File: config.mk
export PLATFORM = ihp-sg13g2
export DESIGN_NAME = m6502_bus_ctrl
export DESIGN_NICKNAME = d
export VERILOG_FILES = /design/src/rtl/m6502_bus_ctrl_pkg.sv /design/src/rtl/m6502_region_decode.sv /design/src/rtl/m6502_bus_ctrl.sv
export SDC_FILE = /design/constraint.sdc
export NUM_CORES = 1
export LEC_CHECK = 0
export ABC_AREA = 1
export BUFFER_PORTS_ARGS = -buffer_cell sg13g2_buf_2
export CELL_PAD_IN_SITES_DETAIL_PLACEMENT = 1
export CELL_PAD_IN_SITES_GLOBAL_PLACEMENT = 2
export CORE_MARGIN = 25
export CORE_UTILIZATION = 33
export DETAILED_ROUTE_END_ITERATION = 6
export MAX_ROUTING_LAYER = Metal4
export PLACE_DENSITY_LB_ADDON = 0.1
export SLEW_MARGIN = 20
export SYNTH_ARGS = -nofsm -noshare
export SYNTH_HDL_FRONTEND = slang
export SYNTH_SLANG_ARGS = --single-unit
File: constraint.sdc
create_clock -name clk -period 3.6 [get_ports clk]
set_input_delay 0.54 -clock clk [delete_from_list [all_inputs] [get_ports clk]]
set_output_delay 0.54 -clock clk [all_outputs]
set_load 0.01 [all_outputs]
File: src/rtl/m6502_bus_ctrl_pkg.sv
// Shared definitions for the m6502 memory-side bus controller: region codes,
// controller state encoding and the region -> one-hot select mapping.
package m6502_bus_ctrl_pkg;

  typedef enum logic [1:0] {
    REGION_RAM = 2'd0,
    REGION_ROM = 2'd1,
    REGION_IO  = 2'd2
  } region_e;

  typedef enum logic {
    BUS_IDLE   = 1'b0,
    BUS_ACCESS = 1'b1
  } bus_state_e;

  // Select vector ordering is {io, rom, ram}.
  function automatic logic [2:0] region_onehot(input region_e r);
    logic [2:0] sel;
    case (r)
      REGION_IO:  sel = 3'b100;
      REGION_ROM: sel = 3'b010;
      default:    sel = 3'b001;
    endcase
    return sel;
  endfunction

endpackage

File: src/rtl/m6502_region_decode.sv
// Combinational address decode: IO page first, then ROM window, else RAM,
// together with that region's read wait-state count.
module m6502_region_decode
  import m6502_bus_ctrl_pkg::*;
#(
  parameter logic [15:0] ROM_BASE = 16'hE000,
  parameter logic [7:0]  IO_PAGE  = 8'hD0,
  parameter int unsigned RAM_WAIT = 0,
  parameter int unsigned ROM_WAIT = 1,
  parameter int unsigned IO_WAIT  = 2
) (
  input  logic [15:0] addr,
  output region_e     region,
  output logic [3:0]  wait_cnt
);

  // The wait counter is 4 bits wide; larger values could never be counted out.
  if (RAM_WAIT > 15 || ROM_WAIT > 15 || IO_WAIT > 15) begin : g_bad_wait
    $error("m6502_region_decode: wait-state parameters must be 0..15");
  end

  always_comb begin
    region   = REGION_RAM;
    wait_cnt = 4'(RAM_WAIT);
    if (addr[15:8] == IO_PAGE) begin
      region   = REGION_IO;
      wait_cnt = 4'(IO_WAIT);
    end else if (addr >= ROM_BASE) begin
      region   = REGION_ROM;
      wait_cnt = 4'(ROM_WAIT);
    end
  end

endmodule

File: src/rtl/m6502_bus_ctrl.sv
// Memory-side bus controller for the m6502 core: decodes requests into RAM/ROM/IO
// accesses, inserts per-region read wait states and returns read data to the core.
module m6502_bus_ctrl
  import m6502_bus_ctrl_pkg::*;
#(
  parameter int unsigned RAM_WAIT = 0,
  parameter int unsigned ROM_WAIT = 1,
  parameter int unsigned IO_WAIT  = 2,
  parameter logic [15:0] ROM_BASE = 16'hE000,
  parameter logic [7:0]  IO_PAGE  = 8'hD0
) (
  input  logic        clk,
  input  logic        reset,
  input  logic [15:0] cpu_addr,
  input  logic        cpu_rd_req,
  input  logic        cpu_wr_en,
  input  logic [7:0]  cpu_wr_data,
  output logic [7:0]  cpu_rd_data,
  output logic        cpu_ready,
  output logic [15:0] mem_addr,
  output logic [7:0]  mem_wr_data,
  output logic        mem_rd,
  output logic        mem_wr,
  output logic        ram_sel,
  output logic        rom_sel,
  output logic        io_sel,
  input  logic [7:0]  ram_rd_data,
  input  logic [7:0]  rom_rd_data,
  input  logic [7:0]  io_rd_data,
  output logic        rom_wr_fault,
  output logic        proto_err,
  output bus_state_e  dbg_state
);

  // Handshake: the core may pulse cpu_rd_req or cpu_wr_en only while cpu_ready=1;
  // a read holds cpu_ready low until the edge that loads cpu_rd_data, writes never
  // drop it, and any request made while cpu_ready=0 is ignored and flagged.

  bus_state_e state_q, state_d;
  region_e    region_q, region_d, dec_region;
  logic [3:0] cnt_q, cnt_d, dec_wait;
  logic [2:0] sel_q, sel_d;
  logic [7:0] rd_data_d, wr_data_d;
  logic [15:0] addr_d;
  logic       ready_d, mem_rd_d, mem_wr_d, fault_d, perr_d;

  m6502_region_decode #(
    .ROM_BASE(ROM_BASE), .IO_PAGE(IO_PAGE),
    .RAM_WAIT(RAM_WAIT), .ROM_WAIT(ROM_WAIT), .IO_WAIT(IO_WAIT)
  ) u_decode (
    .addr    (cpu_addr),
    .region  (dec_region),
    .wait_cnt(dec_wait)
  );

  always_comb begin
    state_d   = state_q;
    region_d  = region_q;
    cnt_d     = cnt_q;
    ready_d   = cpu_ready;
    rd_data_d = cpu_rd_data;
    addr_d    = mem_addr;
    wr_data_d = mem_wr_data;
    mem_rd_d  = 1'b0;
    mem_wr_d  = 1'b0;
    sel_d     = 3'b000;
    fault_d   = 1'b0;
    perr_d    = 1'b0;
    case (state_q)
      BUS_IDLE: begin
        if (cpu_wr_en) begin
          // A read arriving with a write is dropped; the write still goes out.
          perr_d = cpu_rd_req;
          if (dec_region == REGION_ROM) begin
            fault_d = 1'b1;
          end else begin
            mem_wr_d  = 1'b1;
            sel_d     = region_onehot(dec_region);
            addr_d    = cpu_addr;
            wr_data_d = cpu_wr_data;
          end
        end else if (cpu_rd_req) begin
          mem_rd_d = 1'b1;
          sel_d    = region_onehot(dec_region);
          addr_d   = cpu_addr;
          region_d = dec_region;
          cnt_d    = dec_wait;
          ready_d  = 1'b0;
          state_d  = BUS_ACCESS;
        end
      end
      default: begin
        perr_d = cpu_rd_req | cpu_wr_en;
        if (cnt_q != 4'd0) begin
          cnt_d = cnt_q - 4'd1;
        end else begin
          case (region_q)
            REGION_IO:  rd_data_d = io_rd_data;
            REGION_ROM: rd_data_d = rom_rd_data;
            default:    rd_data_d = ram_rd_data;
          endcase
          ready_d = 1'b1;
          state_d = BUS_IDLE;
        end
      end
    endcase
  end

  always_ff @(posedge clk or posedge reset) begin
    if (reset) begin
      state_q      <= BUS_IDLE;
      region_q     <= REGION_RAM;
      cnt_q        <= 4'd0;
      cpu_ready    <= 1'b1;
      cpu_rd_data  <= 8'h00;
      mem_addr     <= 16'h0000;
      mem_wr_data  <= 8'h00;
      mem_rd       <= 1'b0;
      mem_wr       <= 1'b0;
      sel_q        <= 3'b000;
      rom_wr_fault <= 1'b0;
      proto_err    <= 1'b0;
    end else begin
      state_q      <= state_d;
      region_q     <= region_d;
      cnt_q        <= cnt_d;
      cpu_ready    <= ready_d;
      cpu_rd_data  <= rd_data_d;
      mem_addr     <= addr_d;
      mem_wr_data  <= wr_data_d;
      mem_rd       <= mem_rd_d;
      mem_wr       <= mem_wr_d;
      sel_q        <= sel_d;
      rom_wr_fault <= fault_d;
      proto_err    <= perr_d;
    end
  end

  assign {io_sel, rom_sel, ram_sel} = sel_q;
  assign dbg_state = state_q;

endmodule

==> impl_metrics.json, run 1 <==
{
  "status": "complete, no violations",
  "drv_fanout": 0,
  "ys_ff_latch": 47,
  "vias_per_cell": 5.26,
  "core_region_area_um2": 11500,
  "cts_sinks": 47,
  "syn_nets": 299,
  "cp-end-kind": "asynchronous set/reset pin",
  "cts_tree": "done",
  "clock_latency_ns": 0.23,
  "io-pin-count": 93,
  "min_path_type": "reg2reg",
  "post_cts.repair.setup_buffers": 0,
  "slew_headroom_pct": 85.3,
  "holdBufCountCts": 0,
  "firstDrtPassIters": 4,
  "die_y_um": 159,
  "p_leak_nw": 404,
  "diodes": 0,
  "drc": 0,
  "wl_per_cell_um": 27.4,
  "fin_crit_ns": 1.49,
  "grt_pass1_wl_um": 15300,
  "fin_util_pct": 43.1,
  "initial_core_util_pct": 34.3,
  "fin_crit_sh_pct": 41.3,
  "worst_slew_pin_slew_ns": 0.367,
  "wl_metal2_um": 5190,
  "fin_skew_ns": 0.00564,
  "area_growth_pct": 25.8,
  "max-vdd-ir-drop_mv": 10.6,
  "die_area_um2": 25400,
  "grt_usage_pct": 7.56,
  "dp_hpwl_um": 8200,
  "setup_tns_ns": 0,
  "setup_violations": 0,
  "port_buffers": 92,
  "antenna_left": 0,
  "synth_warnings": 1,
  "place_congestion": 0.621,
  "rsz0062_at_grt": "false",
  "antenna_found_initial": 0,
  "grt_max_degree": 9,
  "synth_cell_types": 21,
  "grt_pass1_vias": 2145,
  "tapCellCount": 0,
  "cts_resized": 0,
  "netlist_area_um2": 3950,
  "metal4WireLength_um": 61,
  "final_net_count": 413,
  "finalMaxSlewViolations": 0,
  "ys_seq_area_share_pct": 58.3,
  "cts_buffer_depth": 2,
  "syn_avg_cell_area_um2": 16.0,
  "routed_wl_um": 9860,
  "cts_root_buf": "buf_4",
  "path_max_fanout": 7,
  "wl_metal3_um": 4610,
  "critPathLaunchType": "input port",
  "path_clk_slew_ns": 0.05,
  "pwr_density_cell_nw_per_um2": 368,
  "max_freq_ghz": 0.673,
  "final_hold_viol_count": 0,
  "die_x_um": 159,
  "grt_overflow_total": 0,
  "cts_max_level": 3,
  "cts_made_buffers": 9,
  "criticalPathCategory": "in2async",
  "via_count": 1895,
  "rows": 28,
  "drive_gt1_share_pct": 35.3,
  "maxCapViolations": 0,
  "cp.arrival_ns": 1.55,
  "initialDrtViolationCount": 61,
  "cp_data_required_time_ns": 3.66,
  "synthCells": 247
}
-- critical path: stages --
cell and delay, ns:
buf_2 0.06, inv_1 0.10, buf_1 0.20, buf_1 0.20, buf_1 0.23, buf_1 0.23
-- flip-flops by register name, summed over array words and instances (netlist names) --
name,count
mem_addr,16
cpu_rd_data,8
mem_wr_data,8
cnt_q,4
sel_q,3
region_q,2
cpu_ready,1
dbg_state,1
mem_rd,1
mem_wr,1
proto_err,1
rom_wr_fault,1
-- placed cells by master (no fill, tap or decap), drive strengths merged --
cell type / netlist / layout
nor2: 28 / 28
nand3: 20 / 20
dfrbpq: 47 / 47
nor2b: 4 / 4
inv: 19 / 20
or2: 1 / 1
a21o: 1 / 1
nor3: 2 / 2
nand2b: 2 / 2
buf: 8 / 120
and3: 1 / 1
o21ai: 13 / 13
nand2: 91 / 91
a21oi: 10 / 10
-- final timing paths --
path | start | endpoint | slack, ns | cells after the start
worst max-delay path | reset | cpu_rd_data[2] | 2.11 | 6
worst min-delay path | mem_addr[15] | mem_addr[15] | 0.29 | 2
worst max register to register | dbg_state | cpu_rd_data[7] | 2.43 | 6
worst min register to register | mem_addr[15] | mem_addr[15] | 0.29 | 2
max in group clk | cpu_addr[15] | mem_wr_data[3] | 2.25 | 7
min in group asynchronous | reset | mem_wr | 0.59 | 2
-- report_power, final --
group	switching (mW)	internal [mW]
logic	0.306	0.237
clock network	0.112	0.0927
registers	0.0798	0.998
-- logic make-up after synthesis --
logic type,after synthesis,share of synthesized area (%)
and+or+nand+nor,149,31.1
DFF,47,58.3
buffers and inverters,27,4.96
AOI/OAI and AO/OA,24,5.60
-- metrics by stage --
stage | area (um2) | hold WS, ns | instances | total power [mW] | setup slack [ns]
final | 4970 | 0.288 | 360 | 1.83 | 2.11
after global routing | 4970 | 0.303 | 360 | 1.96 | 2.02
after CTS | 4970 | 0.294 | 360 | 1.86 | 2.09
after detailed placement | 4830 | 0.279 | 350 | 1.65 | 1.85
after global placement | 4830 | 0.277 | 350 | 1.64 | 1.91
after floorplan | 3950 | 0.257 | 247 | 1.39 | 2.03
-- final cells by class --
| class | instances | area [um2] |
|---|---|---|
| multi-input combinational | 173 | 1450 |
| sequential | 47 | 2300 |
| timing repair buffer | 111 | 973 |
| fill | 839 | 6560 |
| inverter | 19 | 105 |
| clock buffer | 9 | 131 |
| clock inverter | 1 | 5.44 |
-- per-layer routing --
metal	GRT usage [%]	share of wire, %
Metal2	13.4	53
Metal3	8.84	47
Metal4	0	0.62
Metal5	-	0
-- Yosys cell counts, drive strengths merged --
library cell / number / area [um2]
nand3: 20 / 181
and3: 1 / 12.7
nand2b: 2 / 18.1
dfrbpq: 47 / 2300
a21o: 1 / 12.7
nand2: 91 / 740
a21oi: 10 / 90.7
nor2: 28 / 207
buf: 8 / 90.7
nor2b: 4 / 43.5
inv: 19 / 105
o21ai: 13 / 118
or2: 1 / 9.07
nor3: 2 / 18.1
Note: power is estimated with default switching activity, not from simulation.
==> inputs of run 2 (changes only) <==
--- a/config.mk
+++ b/config.mk
@@ -5,12 +5,12 @@
 export SDC_FILE = /design/constraint.sdc
 export NUM_CORES = 1
 export LEC_CHECK = 0
-export ABC_AREA = 1
+export ABC_AREA = 0
 export BUFFER_PORTS_ARGS = -buffer_cell sg13g2_buf_2
 export CELL_PAD_IN_SITES_DETAIL_PLACEMENT = 1
 export CELL_PAD_IN_SITES_GLOBAL_PLACEMENT = 2
 export CORE_MARGIN = 25
-export CORE_UTILIZATION = 33
+export CORE_UTILIZATION = 29
 export DETAILED_ROUTE_END_ITERATION = 6
 export MAX_ROUTING_LAYER = Metal4
 export PLACE_DENSITY_LB_ADDON = 0.1
==> constraint.sdc (replaced) <==
create_clock -name clk -period 1.22 [get_ports clk]
set_input_delay 0.183 -clock clk [delete_from_list [all_inputs] [get_ports clk]]
set_output_delay 0.183 -clock clk [all_outputs]
set_load 0.01 [all_outputs]
==> impl_metrics.json, run 2 <==
{
  "status": "complete, no violations",
  "max-vdd-ir-drop_mv": 6.68,
  "drive_gt1_share_pct": 39.5,
  "min_path_type": "in2reg",
  "reg2reg_depth": 4,
  "syn_nets": 231,
  "synthMostInstantiatedCell": "dfrbpq_1",
  "antenna_found_initial": 0,
  "fin_crit_sh_pct": 83.9,
  "maxCapViolations": 0,
  "synth_warnings": 1,
  "p_leak_nw": 507,
  "worst_slew_pin_slew_ns": 0.212,
  "fin_crit_ns": 1.02,
  "cts_max_level": 3,
  "synthCells": 179,
  "initialDrtViolationCount": 70,
  "ys_seq_area_share_pct": 59.1,
  "io-pin-count": 93,
  "final_cell_mix": "buf_2 (99), dfrbpq_1 (47), mux2_1 (36)",
  "ys_ff_latch": 47,
  "cts_sinks": 47,
  "routed_wl_um": 9320,
  "vias_per_cell": 5.50,
  "rows": 30,
  "cts_tree": "done",
  "holdBufCountCts": 0,
  "slowest_delay_ns": 0.25,
  "wl_metal2_um": 5320,
  "whs_path_depth": 2,
  "max_freq_ghz": 0.977,
  "reg2reg_slack_ns": 0.20,
  "hold-path-endpoint": "mem_addr[6]",
  "place_congestion": 0.691,
  "setup_tns_ns": 0,
  "port_buffers": 92,
  "dp_hpwl_um": 7890,
  "grt_max_degree": 9,
  "final_hold_viol_count": 0,
  "synth_top_flop_cell": "dfrbpq_1",
  "core_region_area_um2": 13100,
  "drv_fanout": 0,
  "drc": 0,
  "setup_violations": 0,
  "syn_avg_cell_area_um2": 21.8,
  "cp_slowest_cell": "dfrbpq_1",
  "critPathLaunchType": "register",
  "cp.arrival_ns": 1.13,
  "via_count": 1628,
  "slew_headroom_pct": 91.5,
  "wl_per_cell_um": 31.5,
  "pwr_density_cell_nw_per_um2": 1090,
  "netlist_area_um2": 3900,
  "die_area_um2": 27500,
  "layout_commonest_cell": "buf_2",
  "synth_cell_types": 26,
  "n_fill_cell": 922,
  "criticalPathCategory": "reg2reg",
  "grt_overflow_total": 0,
  "metal4WireLength_um": 5,
  "top_register": "mem_addr",
  "crit_chain": "nand2b_1, nor4_1, buf_2, mux2_1",
  "fin_skew_ns": 0.00180,
  "r2r-start": "dbg_state",
  "rsz0062_at_grt": "false",
  "tapCellCount": 0,
  "cp_top_family": "simple AND/OR/NAND/NOR gates",
  "cts_resized": 0,
  "wl_metal3_um": 4000,
  "synthTopCellsByCount": "dfrbpq_1 (47), mux2_1 (36), nor2_1 (15)",
  "synthDominantCellAreaShare_pct": 59.1,
  "clock_latency_ns": 0.22,
  "synth_largest_area_cell": "dfrbpq_1",
  "grt_pass1_wl_um": 14000,
  "firstDrtPassIters": 4,
  "largest_register_ffs": 16,
  "finalMaxSlewViolations": 0,
  "initial_core_util_pct": 29.8,
  "final_net_count": 349,
  "synthTopCellsByArea": "dfrbpq_1 (59%), mux2_1 (17%), mux2_2 (3.1%)",
  "grt_pass1_vias": 1878,
  "largestRegisters": "mem_addr x16, cpu_rd_data x8, mem_wr_data x8",
  "cp-end-kind": "register",
  "antenna_left": 0,
  "path_clk_slew_ns": 0.04,
  "cts_root_buf": "buf_4",
  "die_y_um": 166,
  "holdWs_ns": 0.147,
  "r2r-end": "cpu_rd_data[7]",
  "die_x_um": 166,
  "post_cts.repair.setup_buffers": 0,
  "path_max_fanout": 8,
  "min-delay-start": "cpu_addr[6]",
  "cts_made_buffers": 9,
  "diodes": 0,
  "cts_buffer_depth": 2,
  "grt_usage_pct": 6.47,
  "cp.buffers_inverters": 1,
  "area_growth_pct": 27.5,
  "cp_data_required_time_ns": 1.33
}
[run 2: cell types whose count changed in the layout (fill, tap and decap cells not counted), moves of 6 or more]
cell	previous run	this run
nor2_1	27	15
mux2_2	0	6
nand3_1	20	1
nand2_2	22	0
nand2b_1	2	9
buf_2	92	99
nand2_1	69	0
mux2_1	0	36
inv_1	19	8
[run 2: how the worst max path moves through the flow]
stage | from | end | cells after the start
detailed placement | cpu_wr_en | mem_addr[11] | 5
global placement | cpu_wr_en | mem_addr[7] | 5
global route | dbg_state | cpu_rd_data[7] | 4
CTS | dbg_state | cpu_rd_data[7] | 4
finish | dbg_state | cpu_rd_data[7] | 4
floorplan | reset | cnt_q[0] | 1
[run 2: logic make-up after synthesis]
logic type	count (synthesis)	synth area share [%]
buffers and inverters	17	3.49
AO/OA/AOI/OAI	24	5.86
flip-flops	47	59.1
multiplexers	42	19.8
AND/OR/NAND/NOR	49	11.8
[run 2: worst reg2reg max path: stages, from the launching register on]
cell      delay (ns)
dfrbpq_1        0.25
nand2b_1        0.12
nor4_1          0.16
buf_2           0.20
mux2_1          0.19
[run 2: final cells by class]
type / instances / area (um2) / area share, %
timing repair buffer: 117 / 1040 / 20.8
inverter: 7 / 38.1 / 0.766
clock buffer: 9 / 131 / 2.63
sequential: 47 / 2300 / 46.3
clock inverter: 1 / 5.44 / 0.109
multi-input combinational: 115 / 1460 / 29.4
[run 2: metrics by stage]
step	setup slack [ns]	cells	total power, mW	instance area (um2)	utilization (%)
after floorplan	0.00800	179	4.12	3900	-
after global placement	0.134	286	4.90	4840	37.0
after detailed placement	0.158	286	4.90	4840	37.0
after CTS	0.173	296	5.51	4970	38.1
after global routing	0.0664	296	5.74	4970	38.1
final	0.196	296	5.41	4970	38.1
[run 2: layer usage]
layer,global-route usage (%),share of wire [%]
Metal5,-,0
Metal2,11.6,57
Metal3,7.51,43
Metal4,0,0.054
[run 2: report_power, final]
part / internal (mW) / switching [mW]
combinational: 0.933 / 0.703
clock: 0.274 / 0.318
sequential: 2.96 / 0.214
==> inputs of run 3 (changes only) <==
--- a/config.mk
+++ b/config.mk
@@ -10,7 +10,7 @@
 export CELL_PAD_IN_SITES_DETAIL_PLACEMENT = 1
 export CELL_PAD_IN_SITES_GLOBAL_PLACEMENT = 2
 export CORE_MARGIN = 25
-export CORE_UTILIZATION = 29
+export CORE_UTILIZATION = 33
 export DETAILED_ROUTE_END_ITERATION = 6
 export MAX_ROUTING_LAYER = Metal4
 export PLACE_DENSITY_LB_ADDON = 0.1
==> constraint.sdc (replaced) <==
create_clock -name clk -period 1 [get_ports clk]
set_input_delay 0.15 -clock clk [delete_from_list [all_inputs] [get_ports clk]]
set_output_delay 0.15 -clock clk [all_outputs]
set_load 0.01 [all_outputs]
==> impl_metrics.json, run 3 (synthesis results as in run 2) <==
{
  "status": "complete, no violations",
  "cp_slowest_cell": "dfrbpq_1",
  "finalMaxSlewViolations": 0,
  "grt_usage_pct": 7.12,
  "setup_tns_ns": 0,
  "routed_wl_um": 9400,
  "rsz0062_at_grt": "true",
  "r2r-start": "region_q[1]",
  "drv_fanout": 0,
  "diodes": 0,
  "cts_sinks": 47,
  "area_growth_pct": 30.1,
  "wl_metal2_um": 5120,
  "firstDrtPassIters": 4,
  "cts_tree": "done",
  "post_cts.repair.setup_buffers": 0,
  "p_total_mw": 6.67,
  "cp-end-kind": "register",
  "initial_core_util_pct": 34.1,
  "slew_headroom_pct": 89.9,
  "preCtsSetupSlack_ns": -0.0334,
  "rows": 28,
  "final_net_count": 357,
  "whs_path_depth": 2,
  "wl_per_cell_um": 30.9,
  "via_count": 1675,
  "cp_top_family": "buffers and inverters",
  "path_max_fanout": 8,
  "dp_hpwl_um": 7910,
  "drc": 0,
  "min-delay-start": "cpu_addr[3]",
  "max_freq_ghz": 1.06,
  "cts_made_buffers": 9,
  "path_clk_slew_ns": 0.05,
  "tapCellCount": 0,
  "largestRegisters": "mem_addr x16, cpu_rd_data x8, mem_wr_data x8",
  "drive_gt1_share_pct": 40.8,
  "hold-path-endpoint": "mem_addr[3]",
  "min_path_type": "in2reg",
  "port_buffers": 92,
  "reg2reg_slack_ns": 0.06,
  "worstSetupStartpoint": "region_q[1]",
  "die_y_um": 159,
  "fin_crit_sh_pct": 94.1,
  "initialDrtViolationCount": 47,
  "cp.buffers_inverters": 2,
  "grt_max_degree": 9,
  "n_fill_cell": 772,
  "die_x_um": 159,
  "vias_per_cell": 5.51,
  "clock_latency_ns": 0.23,
  "grt_pass1_wl_um": 14100,
  "die_area_um2": 25200,
  "cp.arrival_ns": 1.06,
  "setup_violations": 0,
  "wl_metal3_um": 4270,
  "cts_resized": 0,
  "crit_chain": "buf_2, buf_1, nand2b_1, o21ai_1, a21oi_1, mux2_1",
  "final_hold_viol_count": 0,
  "reg2reg_depth": 6,
  "maxCapViolations": 0,
  "metal4WireLength_um": 6,
  "io-pin-count": 93,
  "grt_pass1_vias": 1941,
  "grt_overflow_total": 0,
  "pwr_density_cell_nw_per_um2": 1320,
  "criticalPathCategory": "reg2reg",
  "slowest_delay_ns": 0.25,
  "r2r-end": "cpu_rd_data[3]",
  "cts_buffer_depth": 2,
  "antenna_left": 0,
  "cts_root_buf": "buf_4",
  "layout_setup_ws_ns": 0.0590,
  "cp_data_required_time_ns": 1.12,
  "max-vdd-ir-drop_mv": 9.38,
  "place_congestion": 0.677,
  "final_cell_mix": "buf_2 (102), dfrbpq_1 (47), mux2_1 (36)",
  "cts_max_level": 3,
  "antenna_found_initial": 0,
  "largest_register_ffs": 16,
  "critPathLaunchType": "register",
  "fin_skew_ns": 0.00445,
  "fin_crit_ns": 0.941,
  "p_leak_nw": 403,
  "holdBufCountCts": 0,
  "layout_commonest_cell": "buf_2",
  "worst_slew_pin_slew_ns": 0.253,
  "top_register": "mem_addr",
  "core_region_area_um2": 11400
}
==> run 3: routing by layer <==
layer   global-route usage, %  part of all wire (%)
Metal3                   8.62                    45
Metal2                   12.3                    54
Metal5                      -                     0
Metal4                      0                 0.064
==> run 3: cell type report <==
cell class	count	area, um2	share of cell area (%)
multi-input cells	115	1470	29.0
flip-flops and latches	47	2300	45.4
inverters	7	39.9	0.787
repair buffers	125	1120	22.1
clock buffers	9	131	2.58
clock inverters	1	5.44	0.107
==> run 3: through the flow <==
step	instance area, um2	instances	utilization (%)	hold WS, ns
final	5070	304	44.4	0.105
after global placement	4920	294	43.0	0.305
after floorplan	3900	179	-	0.237
after global routing	5070	304	44.4	0.0758
after CTS	5060	304	44.2	0.0913
after detailed placement	4920	294	43.0	0.306
==> run 3: worst max path at each step <==
stage                     end  slack (ns)  cells after the start
6_report       cpu_rd_data[3]        0.06                      6
5_1_grt        cpu_rd_data[2]       -0.03                      4
3_5_place_dp         cnt_q[1]       -0.03                      4
2_1_floorplan  cpu_rd_data[0]        0.06                      4
3_3_place_gp         cnt_q[1]       -0.02                      4
4_1_cts        cpu_rd_data[2]        0.02                      4
==> run 3: where the power goes <==
part / internal [mW] / switching, mW / total, mW
sequential: 3.61 / 0.246 / 3.86
combinational: 1.18 / 0.896 / 2.08
clock: 0.334 / 0.401 / 0.736
